Note: the PDK is modified. The flow below ran on IHP SG13G2 with a modified .lib file, in which the cells' delays, pin capacitances and power were randomly rescaled. The results are therefore not those of the original IHP SG13G2. The other PDK files (.lef, .gds, wire RC) are unchanged.

--- src/rtl/lsu_ctrl_pkg.sv ---
// Shared encodings, request record and legality helper for the load/store sequencer.
package lsu_ctrl_pkg;

  // funct3 encodings (loads use all five, stores use the first three)
  localparam logic [2:0] F3_B  = 3'b000;
  localparam logic [2:0] F3_H  = 3'b001;
  localparam logic [2:0] F3_W  = 3'b010;
  localparam logic [2:0] F3_BU = 3'b100;
  localparam logic [2:0] F3_HU = 3'b101;

  // FSM states
  localparam logic [1:0] ST_IDLE = 2'd0;
  localparam logic [1:0] ST_REQ  = 2'd1;
  localparam logic [1:0] ST_WAIT = 2'd2;
  localparam logic [1:0] ST_RESP = 2'd3;

  typedef struct packed {
    logic        we;
    logic [2:0]  funct3;
    logic [31:0] addr;
    logic [31:0] wdata;
  } lsu_req_t;

  // A request is legal when funct3 exists for its direction and the address is naturally aligned.
  function automatic logic lsu_legal(input logic we, input logic [2:0] f3, input logic [1:0] a);
    logic ok_f3;
    logic ok_al;
    if (we) ok_f3 = (f3 == F3_B) || (f3 == F3_H) || (f3 == F3_W);
    else    ok_f3 = (f3 == F3_B) || (f3 == F3_H) || (f3 == F3_W) || (f3 == F3_BU) || (f3 == F3_HU);
    case (f3[1:0])
      2'b00:   ok_al = 1'b1;
      2'b01:   ok_al = ~a[0];
      2'b10:   ok_al = (a == 2'b00);
      default: ok_al = 1'b0;
    endcase
    return ok_f3 & ok_al;
  endfunction

endpackage

--- src/rtl/lsu_ctrl_if.sv ---
// Core request/response and data-bus signals of the load/store sequencer.
interface lsu_ctrl_if;
  logic        core_valid;
  logic        core_ready;
  logic        core_we;
  logic [2:0]  core_funct3;
  logic [31:0] core_addr;
  logic [31:0] core_wdata;
  logic        rsp_valid;
  logic [31:0] rsp_rdata;
  logic        rsp_err;
  logic        bus_req;
  logic        bus_gnt;
  logic        bus_we;
  logic [31:0] bus_addr;
  logic [3:0]  bus_be;
  logic [31:0] bus_wdata;
  logic        bus_rvalid;
  logic [31:0] bus_rdata;
  logic        bus_err;

  // the sequencer itself: bus master toward memory, responder toward the core
  modport master (
    input  core_valid, core_we, core_funct3, core_addr, core_wdata,
    input  bus_gnt, bus_rvalid, bus_rdata, bus_err,
    output core_ready, rsp_valid, rsp_rdata, rsp_err,
    output bus_req, bus_we, bus_addr, bus_be, bus_wdata
  );

  // the environment: execute stage plus data bus
  modport slave (
    output core_valid, core_we, core_funct3, core_addr, core_wdata,
    output bus_gnt, bus_rvalid, bus_rdata, bus_err,
    input  core_ready, rsp_valid, rsp_rdata, rsp_err,
    input  bus_req, bus_we, bus_addr, bus_be, bus_wdata
  );
endinterface

--- src/rtl/lsu_ctrl_ext.sv ---
// Load-data extension: picks byte/half/word from an already lane-shifted word and extends it.
module lsu_ctrl_ext
  import lsu_ctrl_pkg::*;
(
  input  logic [2:0]  funct3,
  input  logic [31:0] word,
  output logic [31:0] ext
);

  // select width and sign/zero extend
  always_comb begin
    ext = word;
    case (funct3)
      F3_B:    ext = {{24{word[7]}}, word[7:0]};
      F3_H:    ext = {{16{word[15]}}, word[15:0]};
      F3_BU:   ext = {24'h0, word[7:0]};
      F3_HU:   ext = {16'h0, word[15:0]};
      default: ext = word;
    endcase
  end

endmodule

--- src/rtl/lsu_ctrl.sv ---
// Load/store sequencer between the RV32 execute stage and a single-port data bus.
//
//  state   | meaning
//  IDLE    | ready for a request; latches it on valid&ready
//  REQ     | bus_req held with stable addr/we/be/wdata until bus_gnt
//  WAIT    | granted, waiting for bus_rvalid (data or write ack)
//  RESP    | result settled; rsp_valid is registered out on leaving
module lsu_ctrl
  import lsu_ctrl_pkg::*;
#(
  parameter int unsigned TIMEOUT_CYCLES = 255
) (
  input logic        clk,
  input logic        rst_n,
  lsu_ctrl_if.master lsu
);

  localparam int unsigned    TW       = (TIMEOUT_CYCLES < 2) ? 1 : $clog2(TIMEOUT_CYCLES + 1);
  localparam logic [TW-1:0]  TMR_LOAD = TW'(TIMEOUT_CYCLES);

  logic [1:0]    state_q, state_d;
  lsu_req_t      req_q, req_d;
  logic [TW-1:0] tmr_q, tmr_d;
  logic [31:0]   rd_q, rd_d;
  logic          err_q, err_d;
  logic          rsp_valid_q, rsp_valid_d;
  logic          rsp_err_q, rsp_err_d;
  logic [31:0]   rsp_rdata_q, rsp_rdata_d;

  logic          in_req;
  logic          tmr_hit;
  logic [1:0]    off;
  logic [3:0]    be_c;
  logic [31:0]   wdata_c;
  logic [31:0]   rd_shift;
  logic [31:0]   ext_word;

  assign in_req   = (state_q == ST_REQ);
  assign off      = req_q.addr[1:0];
  // Down-counter loaded at accept; value 1 marks the last allowed REQ/WAIT cycle.
  // A zero load never reaches 1, which disables the timeout.
  assign tmr_hit  = (tmr_q == TW'(1));
  assign rd_shift = rd_q >> {off, 3'b000};

  lsu_ctrl_ext u_ext (
    .funct3 (req_q.funct3),
    .word   (rd_shift),
    .ext    (ext_word)
  );

  // next-state, request latch, timeout count and bus result capture
  always_comb begin
    state_d = state_q;
    req_d   = req_q;
    tmr_d   = tmr_q;
    rd_d    = rd_q;
    err_d   = err_q;
    if ((state_q == ST_REQ || state_q == ST_WAIT) && tmr_q != '0) tmr_d = tmr_q - TW'(1);
    case (state_q)
      ST_IDLE: begin
        if (lsu.core_valid) begin
          req_d.we     = lsu.core_we;
          req_d.funct3 = lsu.core_funct3;
          req_d.addr   = lsu.core_addr;
          req_d.wdata  = lsu.core_wdata;
          tmr_d        = TMR_LOAD;
          rd_d         = '0;
          if (lsu_legal(lsu.core_we, lsu.core_funct3, lsu.core_addr[1:0])) begin
            state_d = ST_REQ;
            err_d   = 1'b0;
          end else begin
            state_d = ST_RESP;
            err_d   = 1'b1;
          end
        end
      end
      ST_REQ: begin
        if (tmr_hit) begin
          state_d = ST_RESP;
          err_d   = 1'b1;
        end else if (lsu.bus_gnt) begin
          state_d = ST_WAIT;
        end
      end
      ST_WAIT: begin
        // a real completion on the last allowed cycle still counts
        if (lsu.bus_rvalid) begin
          state_d = ST_RESP;
          rd_d    = lsu.bus_rdata;
          err_d   = lsu.bus_err;
        end else if (tmr_hit) begin
          state_d = ST_RESP;
          err_d   = 1'b1;
        end
      end
      default: state_d = ST_IDLE;
    endcase
  end

  // byte enables and lane-replicated store data
  always_comb begin
    be_c    = 4'b1111;
    wdata_c = '0;
    if (req_q.we) begin
      case (req_q.funct3[1:0])
        2'b00: begin
          be_c    = 4'b0001 << off;
          wdata_c = {4{req_q.wdata[7:0]}};
        end
        2'b01: begin
          be_c    = 4'b0011 << off;
          wdata_c = {2{req_q.wdata[15:0]}};
        end
        default: begin
          be_c    = 4'b1111;
          wdata_c = req_q.wdata;
        end
      endcase
    end
  end

  // response values registered as the FSM leaves RESP
  always_comb begin
    rsp_valid_d = (state_q == ST_RESP);
    rsp_err_d   = rsp_valid_d & err_q;
    rsp_rdata_d = (rsp_valid_d && !err_q && !req_q.we) ? ext_word : '0;
  end

  // state and datapath registers
  always_ff @(posedge clk or negedge rst_n) begin
    if (!rst_n) begin
      state_q     <= ST_IDLE;
      req_q       <= '0;
      tmr_q       <= '0;
      rd_q        <= '0;
      err_q       <= 1'b0;
      rsp_valid_q <= 1'b0;
      rsp_err_q   <= 1'b0;
      rsp_rdata_q <= '0;
    end else begin
      state_q     <= state_d;
      req_q       <= req_d;
      tmr_q       <= tmr_d;
      rd_q        <= rd_d;
      err_q       <= err_d;
      rsp_valid_q <= rsp_valid_d;
      rsp_err_q   <= rsp_err_d;
      rsp_rdata_q <= rsp_rdata_d;
    end
  end

  // Bus outputs decode straight from the state flop so reset drops bus_req at once;
  // everything is forced to zero outside REQ.
  assign lsu.core_ready = (state_q == ST_IDLE);
  assign lsu.bus_req    = in_req;
  assign lsu.bus_we     = in_req & req_q.we;
  assign lsu.bus_addr   = in_req ? {req_q.addr[31:2], 2'b00} : '0;
  assign lsu.bus_be     = in_req ? be_c : 4'b0000;
  assign lsu.bus_wdata  = in_req ? wdata_c : '0;
  assign lsu.rsp_valid  = rsp_valid_q;
  assign lsu.rsp_err    = rsp_err_q;
  assign lsu.rsp_rdata  = rsp_rdata_q;

endmodule

--- src/flat_wrapper.sv ---
// flat-port wrapper written by rule: the top's interface ports become plain ports
module lsu_ctrl_flat import lsu_ctrl_pkg::*;
#(
  parameter int unsigned TIMEOUT_CYCLES = 255
)
  (clk, rst_n, lsu_core_valid, lsu_core_we, lsu_core_funct3, lsu_core_addr, lsu_core_wdata, lsu_bus_gnt, lsu_bus_rvalid, lsu_bus_rdata, lsu_bus_err, lsu_core_ready, lsu_rsp_valid, lsu_rsp_rdata, lsu_rsp_err, lsu_bus_req, lsu_bus_we, lsu_bus_addr, lsu_bus_be, lsu_bus_wdata);
  lsu_ctrl_if lsu_i ();
  input logic clk;
  input logic rst_n;
  input wire logic [$bits(lsu_i.core_valid)-1:0] lsu_core_valid;
  input wire logic [$bits(lsu_i.core_we)-1:0] lsu_core_we;
  input wire logic [$bits(lsu_i.core_funct3)-1:0] lsu_core_funct3;
  input wire logic [$bits(lsu_i.core_addr)-1:0] lsu_core_addr;
  input wire logic [$bits(lsu_i.core_wdata)-1:0] lsu_core_wdata;
  input wire logic [$bits(lsu_i.bus_gnt)-1:0] lsu_bus_gnt;
  input wire logic [$bits(lsu_i.bus_rvalid)-1:0] lsu_bus_rvalid;
  input wire logic [$bits(lsu_i.bus_rdata)-1:0] lsu_bus_rdata;
  input wire logic [$bits(lsu_i.bus_err)-1:0] lsu_bus_err;
  output wire logic [$bits(lsu_i.core_ready)-1:0] lsu_core_ready;
  output wire logic [$bits(lsu_i.rsp_valid)-1:0] lsu_rsp_valid;
  output wire logic [$bits(lsu_i.rsp_rdata)-1:0] lsu_rsp_rdata;
  output wire logic [$bits(lsu_i.rsp_err)-1:0] lsu_rsp_err;
  output wire logic [$bits(lsu_i.bus_req)-1:0] lsu_bus_req;
  output wire logic [$bits(lsu_i.bus_we)-1:0] lsu_bus_we;
  output wire logic [$bits(lsu_i.bus_addr)-1:0] lsu_bus_addr;
  output wire logic [$bits(lsu_i.bus_be)-1:0] lsu_bus_be;
  output wire logic [$bits(lsu_i.bus_wdata)-1:0] lsu_bus_wdata;
  assign lsu_i.core_valid = lsu_core_valid;
  assign lsu_i.core_we = lsu_core_we;
  assign lsu_i.core_funct3 = lsu_core_funct3;
  assign lsu_i.core_addr = lsu_core_addr;
  assign lsu_i.core_wdata = lsu_core_wdata;
  assign lsu_i.bus_gnt = lsu_bus_gnt;
  assign lsu_i.bus_rvalid = lsu_bus_rvalid;
  assign lsu_i.bus_rdata = lsu_bus_rdata;
  assign lsu_i.bus_err = lsu_bus_err;
  assign lsu_core_ready = lsu_i.core_ready;
  assign lsu_rsp_valid = lsu_i.rsp_valid;
  assign lsu_rsp_rdata = lsu_i.rsp_rdata;
  assign lsu_rsp_err = lsu_i.rsp_err;
  assign lsu_bus_req = lsu_i.bus_req;
  assign lsu_bus_we = lsu_i.bus_we;
  assign lsu_bus_addr = lsu_i.bus_addr;
  assign lsu_bus_be = lsu_i.bus_be;
  assign lsu_bus_wdata = lsu_i.bus_wdata;
  lsu_ctrl #(.TIMEOUT_CYCLES(TIMEOUT_CYCLES)) u_core (.clk(clk), .rst_n(rst_n), .lsu(lsu_i));
endmodule
--- config.mk ---
export PLATFORM = ihp-sg13g2
export DESIGN_NAME = lsu_ctrl_flat
export DESIGN_NICKNAME = d
export VERILOG_FILES = /design/src/rtl/lsu_ctrl_pkg.sv /design/src/rtl/lsu_ctrl_if.sv /design/src/rtl/lsu_ctrl_ext.sv /design/src/rtl/lsu_ctrl.sv /design/src/flat_wrapper.sv
export SDC_FILE = /design/constraint.sdc
export NUM_CORES = 1
export LEC_CHECK = 0
export ABC_CLOCK_PERIOD_IN_PS = 5100
export BUFFER_PORTS_ARGS = -buffer_cell sg13g2_buf_1
export CELL_PAD_IN_SITES_DETAIL_PLACEMENT = 1
export CELL_PAD_IN_SITES_GLOBAL_PLACEMENT = 1
export CORE_MARGIN = 22
export CORE_UTILIZATION = 46
export DETAILED_ROUTE_END_ITERATION = 10
export LIB_FILES = /design/modified/sg13g2_stdcell_typ_1p20V_25C.lib
export PLACE_DENSITY_LB_ADDON = 0.1
export SYNTH_ARGS = -nofsm -noshare
export SYNTH_HDL_FRONTEND = slang
export SYNTH_SLANG_ARGS = --single-unit
--- constraint.sdc ---
create_clock -name clk -period 5.1 [get_ports clk]
set_input_delay 1.02 -clock clk [delete_from_list [all_inputs] [get_ports clk]]
set_output_delay 1.02 -clock clk [all_outputs]
set_load 0.05 [all_outputs]
--- ihp-sg13g2_excerpts/config.mk ---
# From ihp-sg13g2/config.mk (excerpt)
# A value set with ?= is a default, which the design's own settings replace.
export DONT_USE_CELLS += \
sg13g2_lgcp_1 \
sg13g2_sighold \
sg13g2_slgcp_1 \
sg13g2_dfrbp_2
export IO_PLACER_V ?= Metal2
export IO_PLACER_H ?= Metal3
export MIN_ROUTING_LAYER    ?= Metal2
export MAX_ROUTING_LAYER    ?= Metal5
--- ihp-sg13g2_excerpts/tech.lef ---
# From ihp-sg13g2/lef/sg13g2_tech.lef (excerpt)
LAYER Metal1
  TYPE ROUTING ;
  DIRECTION HORIZONTAL ;
  PITCH 0.42 ;
  WIDTH 0.16 ;
END Metal1
LAYER Metal2
  TYPE ROUTING ;
  DIRECTION VERTICAL ;
  PITCH 0.48 ;
  WIDTH 0.20 ;
END Metal2
LAYER Metal3
  TYPE ROUTING ;
  DIRECTION HORIZONTAL ;
  PITCH 0.42 ;
  WIDTH 0.20 ;
END Metal3
LAYER Metal4
  TYPE ROUTING ;
  DIRECTION VERTICAL ;
  PITCH 0.48 ;
  WIDTH 0.20 ;
END Metal4
LAYER Metal5
  TYPE ROUTING ;
  DIRECTION HORIZONTAL ;
  PITCH 0.42 ;
  WIDTH 0.20 ;
END Metal5
# From ihp-sg13g2/lef/sg13g2_stdcell.lef (excerpt)
SITE CoreSite
  CLASS CORE ;
  SIZE 0.48 BY 3.78 ;
END CoreSite
--- ihp-sg13g2_excerpts/setRC.tcl ---
# From ihp-sg13g2/setRC.tcl (excerpt)
# Resistance in kohm and capacitance in pF, per um of wire. Final timing uses extracted values instead.
set_layer_rc -layer Metal2 -resistance 2.53519E-03 -capacitance 1.69121E-04
set_layer_rc -layer Metal3 -resistance 1.54329E-03 -capacitance 1.82832E-04
set_layer_rc -layer Metal4 -resistance 6.31424E-04 -capacitance 1.66454E-04
set_layer_rc -layer Metal5 -resistance 6.84051E-04 -capacitance 8.57431E-05
set_wire_rc -signal -resistance 2.07259E-03 -capacitance 1.73072E-04
set_wire_rc -clock -resistance 2.48603E-03 -capacitance 1.44812E-04
--- ihp-sg13g2_excerpts/modified/cells.lib ---
/* modified .lib (not the original values) */
/* An excerpt, not the whole library; the values are the modified ones that the flow read. Cells:
   for some kinds of gate, the type with the most total area after synthesis (run 1). It also covers
   part of the worst setup path after synthesis (run 1). Delay tables are given for some arcs of
   that path, cut to the rows and columns near its slews and loads. Further tables are examples,
   with their first few index points only. Other cells, attributes and tables are omitted. */
/* /design/modified/sg13g2_stdcell_typ_1p20V_25C.lib (modified) */
library (sg13g2_stdcell_typ_1p20V_25C) {
  delay_model : table_lookup;
  capacitive_load_unit (1,pf);
  leakage_power_unit : "1pW";
  time_unit : "1ns";
  voltage_unit : "1V";
  input_threshold_pct_fall : 50;
  input_threshold_pct_rise : 50;
  nom_voltage : 1.2;
  output_threshold_pct_fall : 50;
  output_threshold_pct_rise : 50;
  slew_lower_threshold_pct_fall : 20;
  slew_lower_threshold_pct_rise : 20;
  slew_upper_threshold_pct_fall : 80;
  slew_upper_threshold_pct_rise : 80;
  power_lut_template (POWER_7x7ds1) {
    variable_1 : input_transition_time;
    variable_2 : total_output_net_capacitance;
  }
  lu_table_template (TIMING_DELAY_7x7ds1) {
    variable_1 : input_net_transition;
    variable_2 : total_output_net_capacitance;
  }
  power_lut_template (passive_POWER_7x1ds1) {
    variable_1 : input_transition_time;
  }
  cell (sg13g2_a21o_1) {
    area : 12.7008;
    cell_leakage_power : 221.614;
    pin (X) {
      direction : "output";
      function : "((A1*A2)+B1)";
      timing () {
        related_pin : "A1";
        timing_sense : positive_unate;
        timing_type : combinational;
        cell_rise (TIMING_DELAY_7x7ds1) {
          index_1 ("0.0186, 0.0966, 0.174");
          index_2 ("0.001, 0.0234, 0.039");
          values ( \
            "0.0961148, 0.180237, 0.232613", \
            "0.138805, 0.223076, 0.275427", \
            "0.16906, 0.254667, 0.307058" \
          );
        }
      }
    }
    pin (A1) {
      direction : "input";
      capacitance : 0.00353285;
    }
    pin (A2) {
      direction : "input";
      capacitance : 0.00364954;
    }
    pin (B1) {
      direction : "input";
      capacitance : 0.00342112;
    }
  }
  cell (sg13g2_and2_1) {
    area : 9.072;
    cell_leakage_power : 127.977;
    pin (X) {
      direction : "output";
      function : "(A*B)";
      timing () {
        related_pin : "A";
        timing_sense : positive_unate;
        timing_type : combinational;
        cell_rise (TIMING_DELAY_7x7ds1) {
          index_1 ("0.0186, 0.0966, 0.174");
          index_2 ("0.001, 0.0234");
          values ( \
            "0.0775681, 0.158046", \
            "0.11523, 0.196847", \
            "0.139945, 0.222528" \
          );
        }
      }
    }
    pin (A) {
      direction : "input";
      capacitance : 0.00333075;
    }
    pin (B) {
      direction : "input";
      capacitance : 0.00332232;
    }
  }
  cell (sg13g2_buf_2) {
    area : 9.072;
    pin (X) {
      direction : "output";
      function : "A";
      timing () {
        related_pin : "A";
        timing_sense : positive_unate;
        timing_type : combinational;
        cell_fall (TIMING_DELAY_7x7ds1) {
          index_1 ("0.0186, 0.0966, 0.174");
          index_2 ("0.001, 0.0468, 0.078");
          values ( \
            "0.0818039, 0.164241, 0.211326", \
            "0.13042, 0.2146, 0.261798", \
            "0.162384, 0.249115, 0.296519" \
          );
        }
      }
    }
    pin (A) {
      direction : "input";
      capacitance : 0.0031693;
    }
  }
  cell (sg13g2_buf_4) {
    area : 14.5152;
    pin (X) {
      direction : "output";
      function : "A";
      timing () {
        related_pin : "A";
        timing_sense : positive_unate;
        timing_type : combinational;
        cell_fall (TIMING_DELAY_7x7ds1) {
          index_1 ("0.0186, 0.0966, 0.174");
          index_2 ("0.001, 0.0936");
          values ( \
            "0.0836758, 0.169706", \
            "0.133792, 0.221174", \
            "0.166863, 0.25704" \
          );
        }
      }
    }
    pin (A) {
      direction : "input";
      capacitance : 0.0044796;
    }
  }
  cell (sg13g2_buf_8) {
    area : 23.5872;
    cell_leakage_power : 1032.11;
    pin (X) {
      direction : "output";
      function : "A";
    }
    pin (A) {
      direction : "input";
      capacitance : 0.0103646;
    }
  }
  cell (sg13g2_dfrbpq_1) {
    area : 48.9888;
    cell_leakage_power : 347.151;
    pin (Q) {
      direction : "output";
      function : "IQ";
      timing () {
        related_pin : "CLK";
        timing_sense : non_unate;
        timing_type : rising_edge;
        cell_rise (TIMING_DELAY_7x7ds1) {
          index_1 ("0.0186, 0.0966");
          index_2 ("0.001, 0.0234");
          values ( \
            "0.276672, 0.392154", \
            "0.343173, 0.459673" \
          );
        }
      }
    }
    pin (CLK) {
      direction : "input";
      capacitance : 0.00382216;
      internal_power () {
        rise_power (passive_POWER_7x1ds1) {
          index_1 ("0.0186, 0.0966");
          values ( \
            "0.00773276, 0.00746235" \
          );
        }
      }
    }
    pin (D) {
      direction : "input";
      capacitance : 0.00195908;
    }
    pin (RESET_B) {
      direction : "input";
      capacitance : 0.00701959;
    }
    ff (IQ,IQN) {
      clear : "RESET_B'";
      clocked_on : "CLK";
      next_state : "D";
    }
  }
  cell (sg13g2_inv_2) {
    area : 7.2576;
    pin (Y) {
      direction : "output";
      function : "!(A)";
      timing () {
        related_pin : "A";
        timing_sense : negative_unate;
        timing_type : combinational;
        cell_rise (TIMING_DELAY_7x7ds1) {
          index_1 ("0.0186, 0.0966");
          index_2 ("0.001, 0.0468");
          values ( \
            "0.0336178, 0.158488", \
            "0.0632874, 0.238226" \
          );
        }
      }
    }
    pin (A) {
      direction : "input";
      capacitance : 0.00561813;
    }
  }
  cell (sg13g2_inv_4) {
    area : 10.8864;
    cell_leakage_power : 264.484;
    pin (Y) {
      direction : "output";
      function : "!(A)";
    }
    pin (A) {
      direction : "input";
      capacitance : 0.0111089;
    }
  }
  cell (sg13g2_mux2_1) {
    area : 18.144;
    cell_leakage_power : 258.656;
    pin (X) {
      direction : "output";
      function : "(!S*A0)+(S*A1)";
      timing () {
        related_pin : "A0";
        timing_sense : positive_unate;
        timing_type : combinational;
        cell_rise (TIMING_DELAY_7x7ds1) {
          index_1 ("0.0186, 0.0966");
          index_2 ("0.001, 0.0234, 0.039");
          values ( \
            "0.087094, 0.164946, 0.213881", \
            "0.126244, 0.204463, 0.253504" \
          );
        }
      }
      internal_power () {
        related_pin : "S";
        rise_power (POWER_7x7ds1) {
          index_1 ("0.0186, 0.0966, 0.174");
          index_2 ("0.001, 0.0234, 0.039");
          values ( \
            "0.00599067, 0.00624186, 0.00626001", \
            "0.00593038, 0.00616884, 0.00620739", \
            "0.00590979, 0.00610152, 0.00614218" \
          );
        }
      }
    }
    pin (A0) {
      direction : "input";
      capacitance : 0.00400399;
    }
    pin (A1) {
      direction : "input";
      capacitance : 0.00415384;
    }
    pin (S) {
      direction : "input";
      capacitance : 0.00727245;
    }
  }
  cell (sg13g2_nand2_1) {
    area : 7.2576;
    cell_leakage_power : 86.9328;
    pin (Y) {
      direction : "output";
      function : "!(A*B)";
      timing () {
        related_pin : "B";
        timing_sense : negative_unate;
        timing_type : combinational;
        cell_fall (TIMING_DELAY_7x7ds1) {
          index_1 ("0.0966, 0.174, 0.3294");
          index_2 ("0.001, 0.0234, 0.039");
          values ( \
            "0.0722302, 0.199723, 0.277729", \
            "0.0895052, 0.237594, 0.319442", \
            "0.111723, 0.299579, 0.39167" \
          );
        }
      }
      internal_power () {
        related_pin : "B";
        rise_power (POWER_7x7ds1) {
          index_1 ("0.0186, 0.0966");
          index_2 ("0.001, 0.0234, 0.039");
          values ( \
            "0.00140025, 0.00150616, 0.00148844", \
            "0.00129074, 0.00140844, 0.00141217" \
          );
        }
      }
    }
    pin (A) {
      direction : "input";
      capacitance : 0.00320338;
    }
    pin (B) {
      direction : "input";
      capacitance : 0.00330571;
    }
  }
  cell (sg13g2_nand2b_1) {
    area : 9.072;
    pin (Y) {
      direction : "output";
      function : "!(!A_N*B)";
      timing () {
        related_pin : "B";
        timing_sense : negative_unate;
        timing_type : combinational;
        cell_fall (TIMING_DELAY_7x7ds1) {
          index_1 ("0.0186, 0.0966, 0.174");
          index_2 ("0.001, 0.0234, 0.039");
          values ( \
            "0.045805, 0.160332, 0.237719", \
            "0.0740146, 0.203239, 0.281745", \
            "0.0912653, 0.240586, 0.323003" \
          );
        }
      }
    }
    pin (A_N) {
      direction : "input";
      capacitance : 0.00248882;
    }
    pin (B) {
      direction : "input";
      capacitance : 0.00335816;
    }
  }
  cell (sg13g2_nor2_1) {
    area : 7.2576;
    cell_leakage_power : 72.9727;
    pin (Y) {
      direction : "output";
      function : "!(A+B)";
      timing () {
        related_pin : "A";
        timing_sense : negative_unate;
        timing_type : combinational;
        cell_rise (TIMING_DELAY_7x7ds1) {
          index_1 ("0.0186, 0.0966");
          index_2 ("0.039, 0.0648");
          values ( \
            "0.359894, 0.562904", \
            "0.402946, 0.606778" \
          );
        }
      }
    }
    pin (A) {
      direction : "input";
      capacitance : 0.00374004;
    }
    pin (B) {
      direction : "input";
      capacitance : 0.00359044;
    }
  }
  cell (sg13g2_o21ai_1) {
    area : 9.072;
    cell_leakage_power : 105.111;
    pin (Y) {
      direction : "output";
      function : "!((A1+A2)*B1)";
      timing () {
        related_pin : "A1";
        timing_sense : negative_unate;
        timing_type : combinational;
        cell_rise (TIMING_DELAY_7x7ds1) {
          index_1 ("0.0186, 0.0966, 0.174");
          index_2 ("0.001, 0.0234");
          values ( \
            "0.0888992, 0.297424", \
            "0.126813, 0.340523", \
            "0.151466, 0.377407" \
          );
        }
      }
    }
    pin (A1) {
      direction : "input";
      capacitance : 0.00330412;
    }
    pin (A2) {
      direction : "input";
      capacitance : 0.00327379;
    }
    pin (B1) {
      direction : "input";
      capacitance : 0.00314544;
    }
  }
  cell (sg13g2_or2_1) {
    area : 9.072;
    cell_leakage_power : 101.108;
    pin (X) {
      direction : "output";
      function : "(A+B)";
      timing () {
        related_pin : "A";
        timing_sense : positive_unate;
        timing_type : combinational;
        cell_rise (TIMING_DELAY_7x7ds1) {
          index_1 ("0.0186, 0.0966");
          index_2 ("0.001, 0.0234, 0.039");
          values ( \
            "0.076095, 0.16516, 0.223795", \
            "0.126266, 0.216038, 0.274744" \
          );
        }
      }
    }
    pin (A) {
      direction : "input";
      capacitance : 0.00348094;
    }
    pin (B) {
      direction : "input";
      capacitance : 0.00323894;
    }
  }
  cell (sg13g2_tielo) {
    area : 7.2576;
    cell_leakage_power : 85.615;
    pin (L_LO) {
      direction : "output";
      function : "0";
    }
  }
  cell (sg13g2_xnor2_1) {
    area : 14.5152;
    cell_leakage_power : 181.133;
    pin (Y) {
      direction : "output";
      function : "!(A^B)";
      timing () {
        related_pin : "A";
        timing_sense : non_unate;
        timing_type : combinational;
        cell_rise (TIMING_DELAY_7x7ds1) {
          index_1 ("0.0186, 0.0966");
          index_2 ("0.001, 0.0234");
          values ( \
            "0.055484, 0.190143", \
            "0.0835766, 0.222955" \
          );
        }
      }
    }
    pin (A) {
      direction : "input";
      capacitance : 0.00579044;
    }
    pin (B) {
      direction : "input";
      capacitance : 0.00524096;
    }
  }
}
Results with the modified .lib:
Use of the excerpt's cells after synthesis (run 1)
Cells by type
  dfrbpq_1: count 145, area of all instances 7103.4 um2
  mux2_1: count 102, area of all instances 1850.7 um2
  nand2_1: count 88, area of all instances 638.7 um2
  o21ai_1: count 59, area of all instances 535.2 um2
  and2_1: count 42, area of all instances 381.0 um2
  a21o_1: count 21, area of all instances 266.7 um2
  nor2_1: count 36, area of all instances 261.3 um2
  buf_8: count 9, area of all instances 212.3 um2
  buf_4: count 11, area of all instances 159.7 um2
  nand2b_1: count 15, area of all instances 136.1 um2
  buf_2: count 12, area of all instances 108.9 um2
  or2_1: count 5, area of all instances 45.4 um2
  xnor2_1: count 3, area of all instances 43.5 um2
  inv_4: count 3, area of all instances 32.7 um2
  inv_2: count 1, area of all instances 7.3 um2
  tielo: count 1, area of all instances 7.3 um2
  other types (18): count 111, area of all instances 1124.6 um2
  total: count 664, area of all instances 12914.6 um2

Cell delays on the worst setup path before layout (run 1)
OpenSTA, ideal clock, no wires.
Launch
  path type: reg2out
  launch clock arrival: 0.0000 ns
Arc by arc
  dfrbpq_1: timing arc CLK -> Q, edges rise -> rise, slew at the input 0.0000 ns, load 0.0118 pF, arc delay 0.3161 ns, output arrival 0.3161 ns
  buf_4: timing arc A -> X, edges rise -> rise, slew at the input 0.1034 ns, load 0.0343 pF, arc delay 0.1914 ns, output arrival 0.5075 ns
  nand2b_1: timing arc B -> Y, edges rise -> fall, slew at the input 0.0716 ns, load 0.0031 pF, arc delay 0.0768 ns, output arrival 0.5843 ns
  buf_2: timing arc A -> X, edges fall -> fall, slew at the input 0.0466 ns, load 0.0280 pF, arc delay 0.1482 ns, output arrival 0.7325 ns
  inv_2: timing arc A -> Y, edges fall -> rise, slew at the input 0.0742 ns, load 0.0184 pF, arc delay 0.1157 ns, output arrival 0.8482 ns
  nand2_1: timing arc B -> Y, edges rise -> fall, slew at the input 0.1004 ns, load 0.0043 pF, arc delay 0.0920 ns, output arrival 0.9402 ns
  buf_4: timing arc A -> X, edges fall -> fall, slew at the input 0.0658 ns, load 0.0322 pF, arc delay 0.1433 ns, output arrival 1.0834 ns
  buf_2: timing arc A -> X, edges fall -> fall, slew at the input 0.0541 ns, load 0.0378 pF, arc delay 0.1707 ns, output arrival 1.2542 ns
  nor2_1: timing arc A -> Y, edges fall -> rise, slew at the input 0.0929 ns, load 0.0500 pF, arc delay 0.4878 ns, output arrival 1.7420 ns
At the end point
  arrival time: 1.7420 ns
  data required time: 4.0800 ns
  setup slack: 2.3380 ns

Results with the modified .lib:
==> results of run 1 <==
worst reg2reg max path: stages, from the launching register on:
cell and delay (ns):
dfrbpq_1 0.47, buf_1 0.38, mux2_1 0.22, a221oi_1 0.13, nor4_2 0.40, buf_1 0.29, buf_1 0.27, a21o_1 0.15
layout by cell type, fill, tap and decap left out, drive strengths merged:
cell | Yosys | layout
a21o | 21 | 21
a21oi | 22 | 22
a221oi | 5 | 5
a22oi | 9 | 9
and2 | 42 | 42
and4 | 1 | 1
buf | 53 | 357
dfrbpq | 145 | 145
inv | 8 | 8
mux2 | 102 | 102
mux4 | 1 | 1
nand2 | 88 | 88
nand2b | 15 | 15
nand3 | 5 | 5
nand3b | 2 | 2
nor2 | 37 | 37
nor2b | 21 | 21
nor3 | 11 | 11
nor4 | 3 | 3
o21ai | 59 | 59
or2 | 5 | 5
or3 | 3 | 3
or4 | 2 | 2
tielo | 1 | 2
xnor2 | 3 | 3
flip-flops by register name, summed over array words and instances, names as in the netlist:
name and flops:
u_core.off 2, u_core.state_q 2, u_core.lsu.rsp_valid 1, u_core.req_q 66, u_core.lsu.rsp_rdata 32, u_core.tmr_q 8, u_core.lsu.rsp_err 1, u_core.err_q 1
u_core.rd_q 32
cell type report:
| type | instances | area [um^2] | area share |
|---|---|---|---|
| repair buffers | 293 | 2130 | 0.132 |
| inverters | 8 | 61.7 | 0.00383 |
| multi-input cells | 457 | 5070 | 0.315 |
| clock buffers | 64 | 1720 | 0.107 |
| flip-flops and latches | 145 | 7100 | 0.441 |
| tie cells | 2 | 14.5 | 0.000902 |
power by group:
part           total (uW)  internal (uW)  switching [uW]
registers            1720           1470             249
clock network        1250            763             489
logic                1500            466            1040
routing by layer:
layer   part of all wire  up-vias  track usage
Metal1                 -     2987            -
Metal5                 0        -            0
Metal2              0.51     2788        0.223
Metal4            0.0046        0            0
Metal3              0.48       29        0.160
Yosys cell counts, types with 10 or more instances:
master and instances:
dfrbpq_1 145, mux2_1 102, nand2_1 88, o21ai_1 59, and2_1 42, nor2_1 36, a21oi_1 22, a21o_1 21
nor2b_1 21, buf_1 20, nand2b_1 15, buf_2 12, buf_4 11, nor3_1 10
logic make-up (layout without fill, tap and decap cells):
| group | after synthesis | after routing | share of synthesized area |
|---|---|---|---|
| and+or+nand+nor | 235 | 235 | 0.152 |
| other | 1 | 2 | 0.000562 |
| DFF | 145 | 145 | 0.550 |
| muxes | 103 | 103 | 0.146 |
| buffers and inverters | 61 | 365 | 0.0568 |
| xor gates and xnor gates | 3 | 3 | 0.00337 |
| AOI/OAI and AO/OA | 116 | 116 | 0.0907 |
through the flow:
step / instances / hold WS [ns] / total power (uW) / setup slack, ns
finish: 969 / 0.522 / 4470 / 1.08
global route: 969 / 0.547 / 4720 / 0.753
CTS: 969 / 0.523 / 4500 / 1.01
detailed placement: 905 / 0.500 / 3230 / 1.65
global placement: 905 / 0.487 / 3180 / 1.79
floorplan: 665 / 0.461 / 2840 / 2.34
final timing paths:
check / from / end / slack, ns / cells after the start
hold reg to reg: u_core.req_q[39] / u_core.req_q[39] / 0.52 / 1
min in group asynchronous: rst_n / u_core.req_q[39] / 0.96 / 1
setup reg to reg: u_core.req_q[64] / u_core.lsu.rsp_rdata[24] / 2.60 / 7
hold / removal: u_core.req_q[39] / u_core.req_q[39] / 0.52 / 1
max in group asynchronous: rst_n / u_core.req_q[66] / 2.82 / 4
setup / recovery: u_core.state_q[0] / lsu_bus_wdata[17] / 1.08 / 7
==> impl_metrics.tcl, run 1 <==
set metrics [dict create \
    vias 5804 \
    worst_slew_pin_slew_ns 0.447 \
    antenna_cells 0 \
    cts.sinks 145 \
    drv_slew 0 \
    max_freq_mhz 249 \
    grt_pass1_wl_um 47600 \
    ctsHoldBuffers 0 \
    ios 211 \
    ys_ff_latch 145 \
    antenna_found_initial 0 \
    cts_tree "built" \
    area_delta_synth_final_pct 24.7 \
    status "finished, violations left" \
    clockBufferDepth 3 \
    fillerInstances 1768 \
    path_cells "nand2b_1 > inv_2 > nand2_1 > buf_1 > buf_1 > nor2_1 > buf_1" \
    globalplace.congestion 0.591 \
    critPathRequiredTime_ns 4.08 \
    relSlewSlack 0.822 \
    clk_pin_slew_ns 0.04 \
    yosysTopAreaCellShare 0.550 \
    vias_per_cell 5.99 \
    ir_drop_mv 4.68 \
    synthCells 664 \
    clock-root-buffer "buf_8" \
    synth.avg_cell_area_um2 19.5 \
    cts_resized 0 \
    grt_max_degree 17 \
    grt_pass1_vias 6455 \
    gr-total-overflow 0 \
    dr_wl_metal3_um 15200 \
    initial_core_util 0.465 \
    path_class "reg -> out" \
    skew_ns 0.0161 \
    clkLatencyLatePin_ns 0.57 \
    start_kind "flip-flop" \
    final_core_utilization 0.580 \
    yosysTopAreaCell "dfrbpq_1" \
    portBuffers 208 \
    dieArea_um2 44800 \
    routed_wirelength_um 31600 \
    yosys_warnings 1 \
    crit_top_cell "buf_1" \
    crit_family "buffers and inverters" \
    wl_per_cell_um 32.6 \
    violations "fanout limit" \
    post_dp_cell_area_um2 14400 \
    min_period_ns 4.02 \
    arrival_ns 3.00 \
    synth.area.top_cells "dfrbpq_1, mux2_1, nand2_1, o21ai_1, and2_1" \
    fin_area_um2 16100 \
    floorplan.tapcells 0 \
    syn_area_um2 12900 \
    yosysUniqueCellTypes 34 \
    p_leak_uw 1.02 \
    die_h_um 212 \
    drt-pass1-iter-count 4 \
    max_stage_delay_ns 0.41 \
    htreeDepth 5 \
    cp-end-kind "primary output" \
    nets 1062 \
    yosys_most_used_dff "dfrbpq_1" \
    antenna_left 0 \
    layout-drive-gt1-share 0.0743 \
    fin_setup_tns_ns 0 \
    drv_fanout 1 \
    crit_buf_inv 4 \
    cap_violations 0 \
    crit_path_max_fanout 8 \
    hold_viol 0 \
    cp_slowest_cell "dfrbpq_1" \
    period_share 0.788 \
    hold_class "reg -> reg" \
    post-cts-setup-buffers 0 \
    rsz0062_at_grt "false" \
    drc 0 \
    place_hpwl_um 25300 \
    cts_buffers 49 \
    p_per_area_nw_per_um2 278 \
    core_area_um2 27800 \
    num_rows 44 \
    wl_metal2_um 16300 \
    grt_use_total 0.0944 \
    metal4_length_um 146 \
    ys_seq_area_frac 0.550 \
    setup_viol 0 \
    dieWidth_um 212 \
    drt_iter0_drc 200 \
]
(Power assumes the default switching activity.)
==> run 2, diff against run 1 <==
- ABC_AREA: default -> 1
- ABC_CLOCK_PERIOD_IN_PS: 5100 -> 3300
- CORE_UTILIZATION: 46 -> 38
- clock period: 5.1 -> 3.3 ns (I/O delays scaled with it)
Results with the modified .lib:
==> impl_metrics.tcl, run 2 <==
set metrics [dict create \
    ys_seq_area_frac 0.565 \
    grt_max_degree 17 \
    cts_buffers 49 \
    yosysUniqueCellTypes 28 \
    max_stage_delay_ns 0.53 \
    top_layer "Metal4" \
    yosys_most_used_dff "dfrbpq_1" \
    vias 5950 \
    yosysTopAreaCell "dfrbpq_1" \
    globalplace.congestion 0.588 \
    floorplan.tapcells 0 \
    initial_core_util 0.390 \
    cp-end-kind "primary output" \
    clock-root-buffer "buf_8" \
    period_share 0.938 \
    nets 1143 \
    num_rows 47 \
    synth.area.top_cells "dfrbpq_1, mux2_1, o21ai_1, nand2_1, nand3_1" \
    p_leak_uw 1.42 \
    post-cts-setup-buffers 0 \
    wl_metal2_um 16600 \
    start_kind "flip-flop" \
    routed_wirelength_um 31700 \
    worst_slew_pin_slew_ns 0.423 \
    cp_slowest_cell "dfrbpq_1" \
    cts_resized 0 \
    metal4_length_um 523 \
    vias_per_cell 5.67 \
    violations "fanout limit" \
    dr_wl_metal3_um 14600 \
    cap_violations 0 \
    min_period_ns 3.10 \
    drc 0 \
    yosys_warnings 1 \
    gr-total-overflow 0 \
    antenna_found_initial 0 \
    path_cells "nor2_2 > inv_1 > buf_1 > nand2_1 > a21oi_1 > buf_1" \
    clockBufferDepth 3 \
    antenna_cells 0 \
    arrival_ns 2.44 \
    layout_commonest_cell "buf_1" \
    ios 211 \
    fillerInstances 2174 \
    clk_pin_slew_ns 0.04 \
    die_h_um 226 \
    path_class "reg -> out" \
    relSlewSlack 0.831 \
    synthCells 728 \
    area_delta_synth_final_pct 28.9 \
    critPathRequiredTime_ns 2.64 \
    grt_pass1_vias 6637 \
    cts_tree "built" \
    drt-pass1-iter-count 5 \
    synth.avg_cell_area_um2 17.3 \
    place_hpwl_um 26200 \
    synth_most_common_cell "dfrbpq_1" \
    htreeDepth 5 \
    ctsHoldBuffers 0 \
    setup_viol 0 \
    largest-register "u_core.req_q" \
    layout-drive-gt1-share 0.0952 \
    p_per_area_nw_per_um2 419 \
    ir_drop_mv 9.07 \
    drt_iter0_drc 173 \
    wl_per_cell_um 30.2 \
    drv_fanout 1 \
    yosysTopAreaCellShare 0.565 \
    portBuffers 208 \
    dieWidth_um 226 \
    hold_slack_ns 0.346 \
    dieArea_um2 51100 \
    core_area_um2 32200 \
    drv_slew 0 \
    antenna_left 0 \
    largest_reg_flops 66 \
    ys_ff_latch 145 \
    fin_setup_tns_ns 0 \
    grt_pass1_wl_um 48600 \
    synthTopCellsByCount "dfrbpq_1, nand2_1, o21ai_1" \
    syn_area_um2 12600 \
    grt_use_total 0.0839 \
    hold_viol 0 \
    final_cell_mix "buf_1, dfrbpq_1, nand2_1, o21ai_1, inv_1" \
    cts.sinks 145 \
    clkLatencyLatePin_ns 0.56 \
    hold_class "in -> reg" \
    max_freq_mhz 323 \
    crit_path_max_fanout 8 \
    skew_ns 0.00929 \
    crit_top_cell "buf_1" \
    total_power_uw 6790 \
    status "finished, violations left" \
    rsz0062_at_grt "false" \
    final_core_utilization 0.503 \
]
[run 2: cell types whose count changed after synthesis, sizes merged, moves of 5 or more]
| cell | change |
|---|---|
| mux2 | -41 |
| nand3 | +49 |
| nor3 | -7 |
| a21o | -21 |
| buf | -6 |
| or2 | -5 |
| and2 | -26 |
| nand2b | -12 |
| a21oi | +31 |
| o21ai | +25 |
| inv | +70 |
| nor2b | +12 |
| nand2 | +9 |
[run 2: worst paths after layout]
path	from	depth (start not counted)	end	slack, ns
setup / recovery	u_core.req_q[64]	6	lsu_bus_wdata[15]	0.20
hold / removal	lsu_bus_rdata[19]	3	u_core.rd_q[19]	0.35
setup reg to reg	u_core.state_q[1]	6	u_core.req_q[28]	0.85
hold reg to reg	u_core.req_q[43]	1	u_core.req_q[43]	0.52
max in group asynchronous	rst_n	3	u_core.rd_q[2]	1.62
min in group asynchronous	rst_n	2	u_core.req_q[14]	0.89
[run 2: kinds of logic after synthesis]
group | share of synthesized area
compound gates | 0.110
other cells | 0.000577
xor+xnor | 0.00115
buf+inv | 0.0746
simple gates | 0.162
flops | 0.565
mux | 0.0880
[run 2: per-layer routing]
metal   up-vias  global-route usage
Metal3       79               0.136
Metal5        -                   0
Metal2     2723               0.206
Metal4        0             0.00130
Metal1     3148                   -
[run 2: through the flow]
stage | cell area [um^2] | std cells | worst slack (ns)
4_1_cts | 16200 | 1050 | 0.0592
5_1_grt | 16200 | 1050 | 0.0118
3_5_place_dp | 14500 | 986 | 0.677
3_3_place_gp | 14500 | 986 | 0.763
6_report | 16200 | 1050 | 0.204
2_1_floorplan | 12600 | 729 | 0.736
[run 2: worst max-delay path: cells and delay by family, from the launching register on]
family	cells	cell delay, ns
buf+inv	3	0.84
flops	1	0.53
compound gates	1	0.12
simple gates	2	0.40
[run 2: power by group]
part           switching, uW  total, uW  internal (uW)
Combinational           1610       2220            614
Clock                    749       1930           1180
Sequential               316       2640           2330
Total                   2670       6790           4120
[run 2: area by class of cell]
cell class | count | area [um^2] | area share
sequential | 145 | 7110 | 0.438
timing repair buffer | 304 | 2370 | 0.146
clock buffer | 64 | 1720 | 0.106
inverter | 78 | 464 | 0.0286
tie | 2 | 14.5 | 0.000895
multi-input combinational | 457 | 4540 | 0.280
==> run 3, diff against run 2 <==
- ABC_AREA: 1 -> default
- CORE_UTILIZATION: 38 -> 39
Results with the modified .lib:
==> impl_metrics.tcl, run 3 (synthesis gave the netlist of run 1 again) <==
set metrics [dict create \
    nets 1072 \
    clkLatencyLatePin_ns 0.57 \
    cts_tree "built" \
    critPathLaunch "u_core.state_q[0]" \
    layout_commonest_cell "buf_1" \
    grt_max_degree 17 \
    wl_per_cell_um 33.4 \
    initial_core_util 0.401 \
    vias 5774 \
    drv_slew 0 \
    skew_ns 0.00796 \
    die_h_um 226 \
    globalplace.congestion 0.594 \
    min_period_ns 3.08 \
    critPathRequiredTime_ns 2.64 \
    period_share 0.932 \
    clock-root-buffer "buf_8" \
    gr-total-overflow 0 \
    clockBufferDepth 3 \
    ios 211 \
    p_per_area_nw_per_um2 422 \
    dieWidth_um 226 \
    cp-end-kind "primary output" \
    status "finished, violations left" \
    vias_per_cell 5.90 \
    layout-drive-gt1-share 0.117 \
    largest-register "u_core.req_q" \
    floorplan.tapcells 0 \
    ir_drop_mv 5.43 \
    start_kind "flip-flop" \
    antenna_left 0 \
    cts_buffers 49 \
    cap_violations 0 \
    largest_reg_flops 66 \
    regToRegSetupSlack_ns 0.79 \
    antenna_cells 0 \
    final_cell_mix "buf_1, dfrbpq_1, mux2_1, nand2_1, buf_8" \
    rsz0062_at_grt "false" \
    core_area_um2 32200 \
    grt_pass1_wl_um 49200 \
    hold_slack_ns 0.340 \
    drt_iter0_drc 253 \
    multi_input_area_um2 5070 \
    worst_slew_pin_slew_ns 0.535 \
    place_ws_ns 0.455 \
    final_core_utilization 0.518 \
    p_leak_uw 1.41 \
    violations "fanout limit" \
    arrival_ns 2.42 \
    r2r-start "u_core.state_q[1]" \
    cts.sinks 145 \
    drv_fanout 1 \
    routed_wirelength_um 32700 \
    relSlewSlack 0.787 \
    reg2reg_to "u_core.rd_q[6]" \
    grt_use_total 0.0861 \
    drt-pass1-iter-count 4 \
    fin_area_um2 16700 \
    crit_end "lsu_bus_addr[26]" \
    fillerInstances 2085 \
    max_freq_mhz 325 \
    setup_ws_ns 0.223 \
    path_class "reg -> out" \
    area_delta_synth_final_pct 29.4 \
    layout.area.seq_um2 7110 \
    ff2ff_path_depth 8 \
    setup_viol 0 \
    clk_pin_slew_ns 0.04 \
    fin_setup_tns_ns 0 \
    portBuffers 208 \
    htreeDepth 5 \
    antenna_found_initial 0 \
    hold_viol 0 \
    crit_path_max_fanout 8 \
    dieArea_um2 51100 \
    num_rows 47 \
    drc 0 \
    hold_class "in -> reg" \
    place_hpwl_um 26100 \
    grt_pass1_vias 6462 \
    post_dp_cell_area_um2 15000 \
]
## run 3: cell count changes in the layout (fill, tap and decap cells not counted), sizes merged, moves of 5 or more
cell	before	now
nand3	54	5
inv	78	8
a21o	0	21
nor2b	33	21
mux2	61	102
nand2	97	88
nor3	4	11
nand2b	3	15
or2	0	5
a21oi	53	22
o21ai	84	59
and2	16	42
## run 3: timing repair
action | 4_1_cts | 5_1_grt
setup endpoints to repair | 8 | 8
hold buffers | 0 | 0
endpoints found under the hold margin | 0 | 0
resized for setup | 1 | 2
setup buffers | 1 | 0
## run 3: layout make-up
class                           count  share of cell area
Sequential cell                   145               0.425
Inverter                            8             0.00369
Multi-Input combinational cell    457               0.304
Clock buffer                       64               0.103
Tie cell                            2            0.000869
Timing Repair Buffer              303               0.164
## run 3: routing by layer
layer	global-route usage	routed length [um]	vias up
Metal1	-	-	2991
Metal2	0.209	16700	2715
Metal3	0.143	15400	65
Metal4	0	568	3
Metal5	0	7	-
## run 3: how the worst min path moves through the flow
stage / start / end / cells after the start
floorplan: u_core.rd_q[0] / u_core.rd_q[0] / 2
global placement: u_core.rd_q[3] / u_core.rd_q[3] / 2
detailed placement: u_core.rd_q[3] / u_core.rd_q[3] / 2
CTS: lsu_core_wdata[22] / u_core.req_q[22] / 2
global route: lsu_bus_rdata[29] / u_core.rd_q[29] / 3
finish: lsu_bus_rdata[29] / u_core.rd_q[29] / 3
## run 3: report_power, final
group          internal, uW  switching (uW)
combinational           827            1620
sequential             2270             381
clock                  1180             770
total                  4280            2770
## run 3: through the flow
step	std cells	total power, uW
global placement	914	5050
floorplan	665	4390
detailed placement	914	5110
global route	979	7460
finish	979	7050
CTS	979	7110
## run 3: worst max-delay path: stages (launching register included)
cell and delay [ns]:
dfrbpq_1 0.42, nand2b_1 0.18, inv_2 0.10, buf_2 0.22, buf_1 0.27, buf_2 0.24, and2_1 0.13, buf_1 0.29
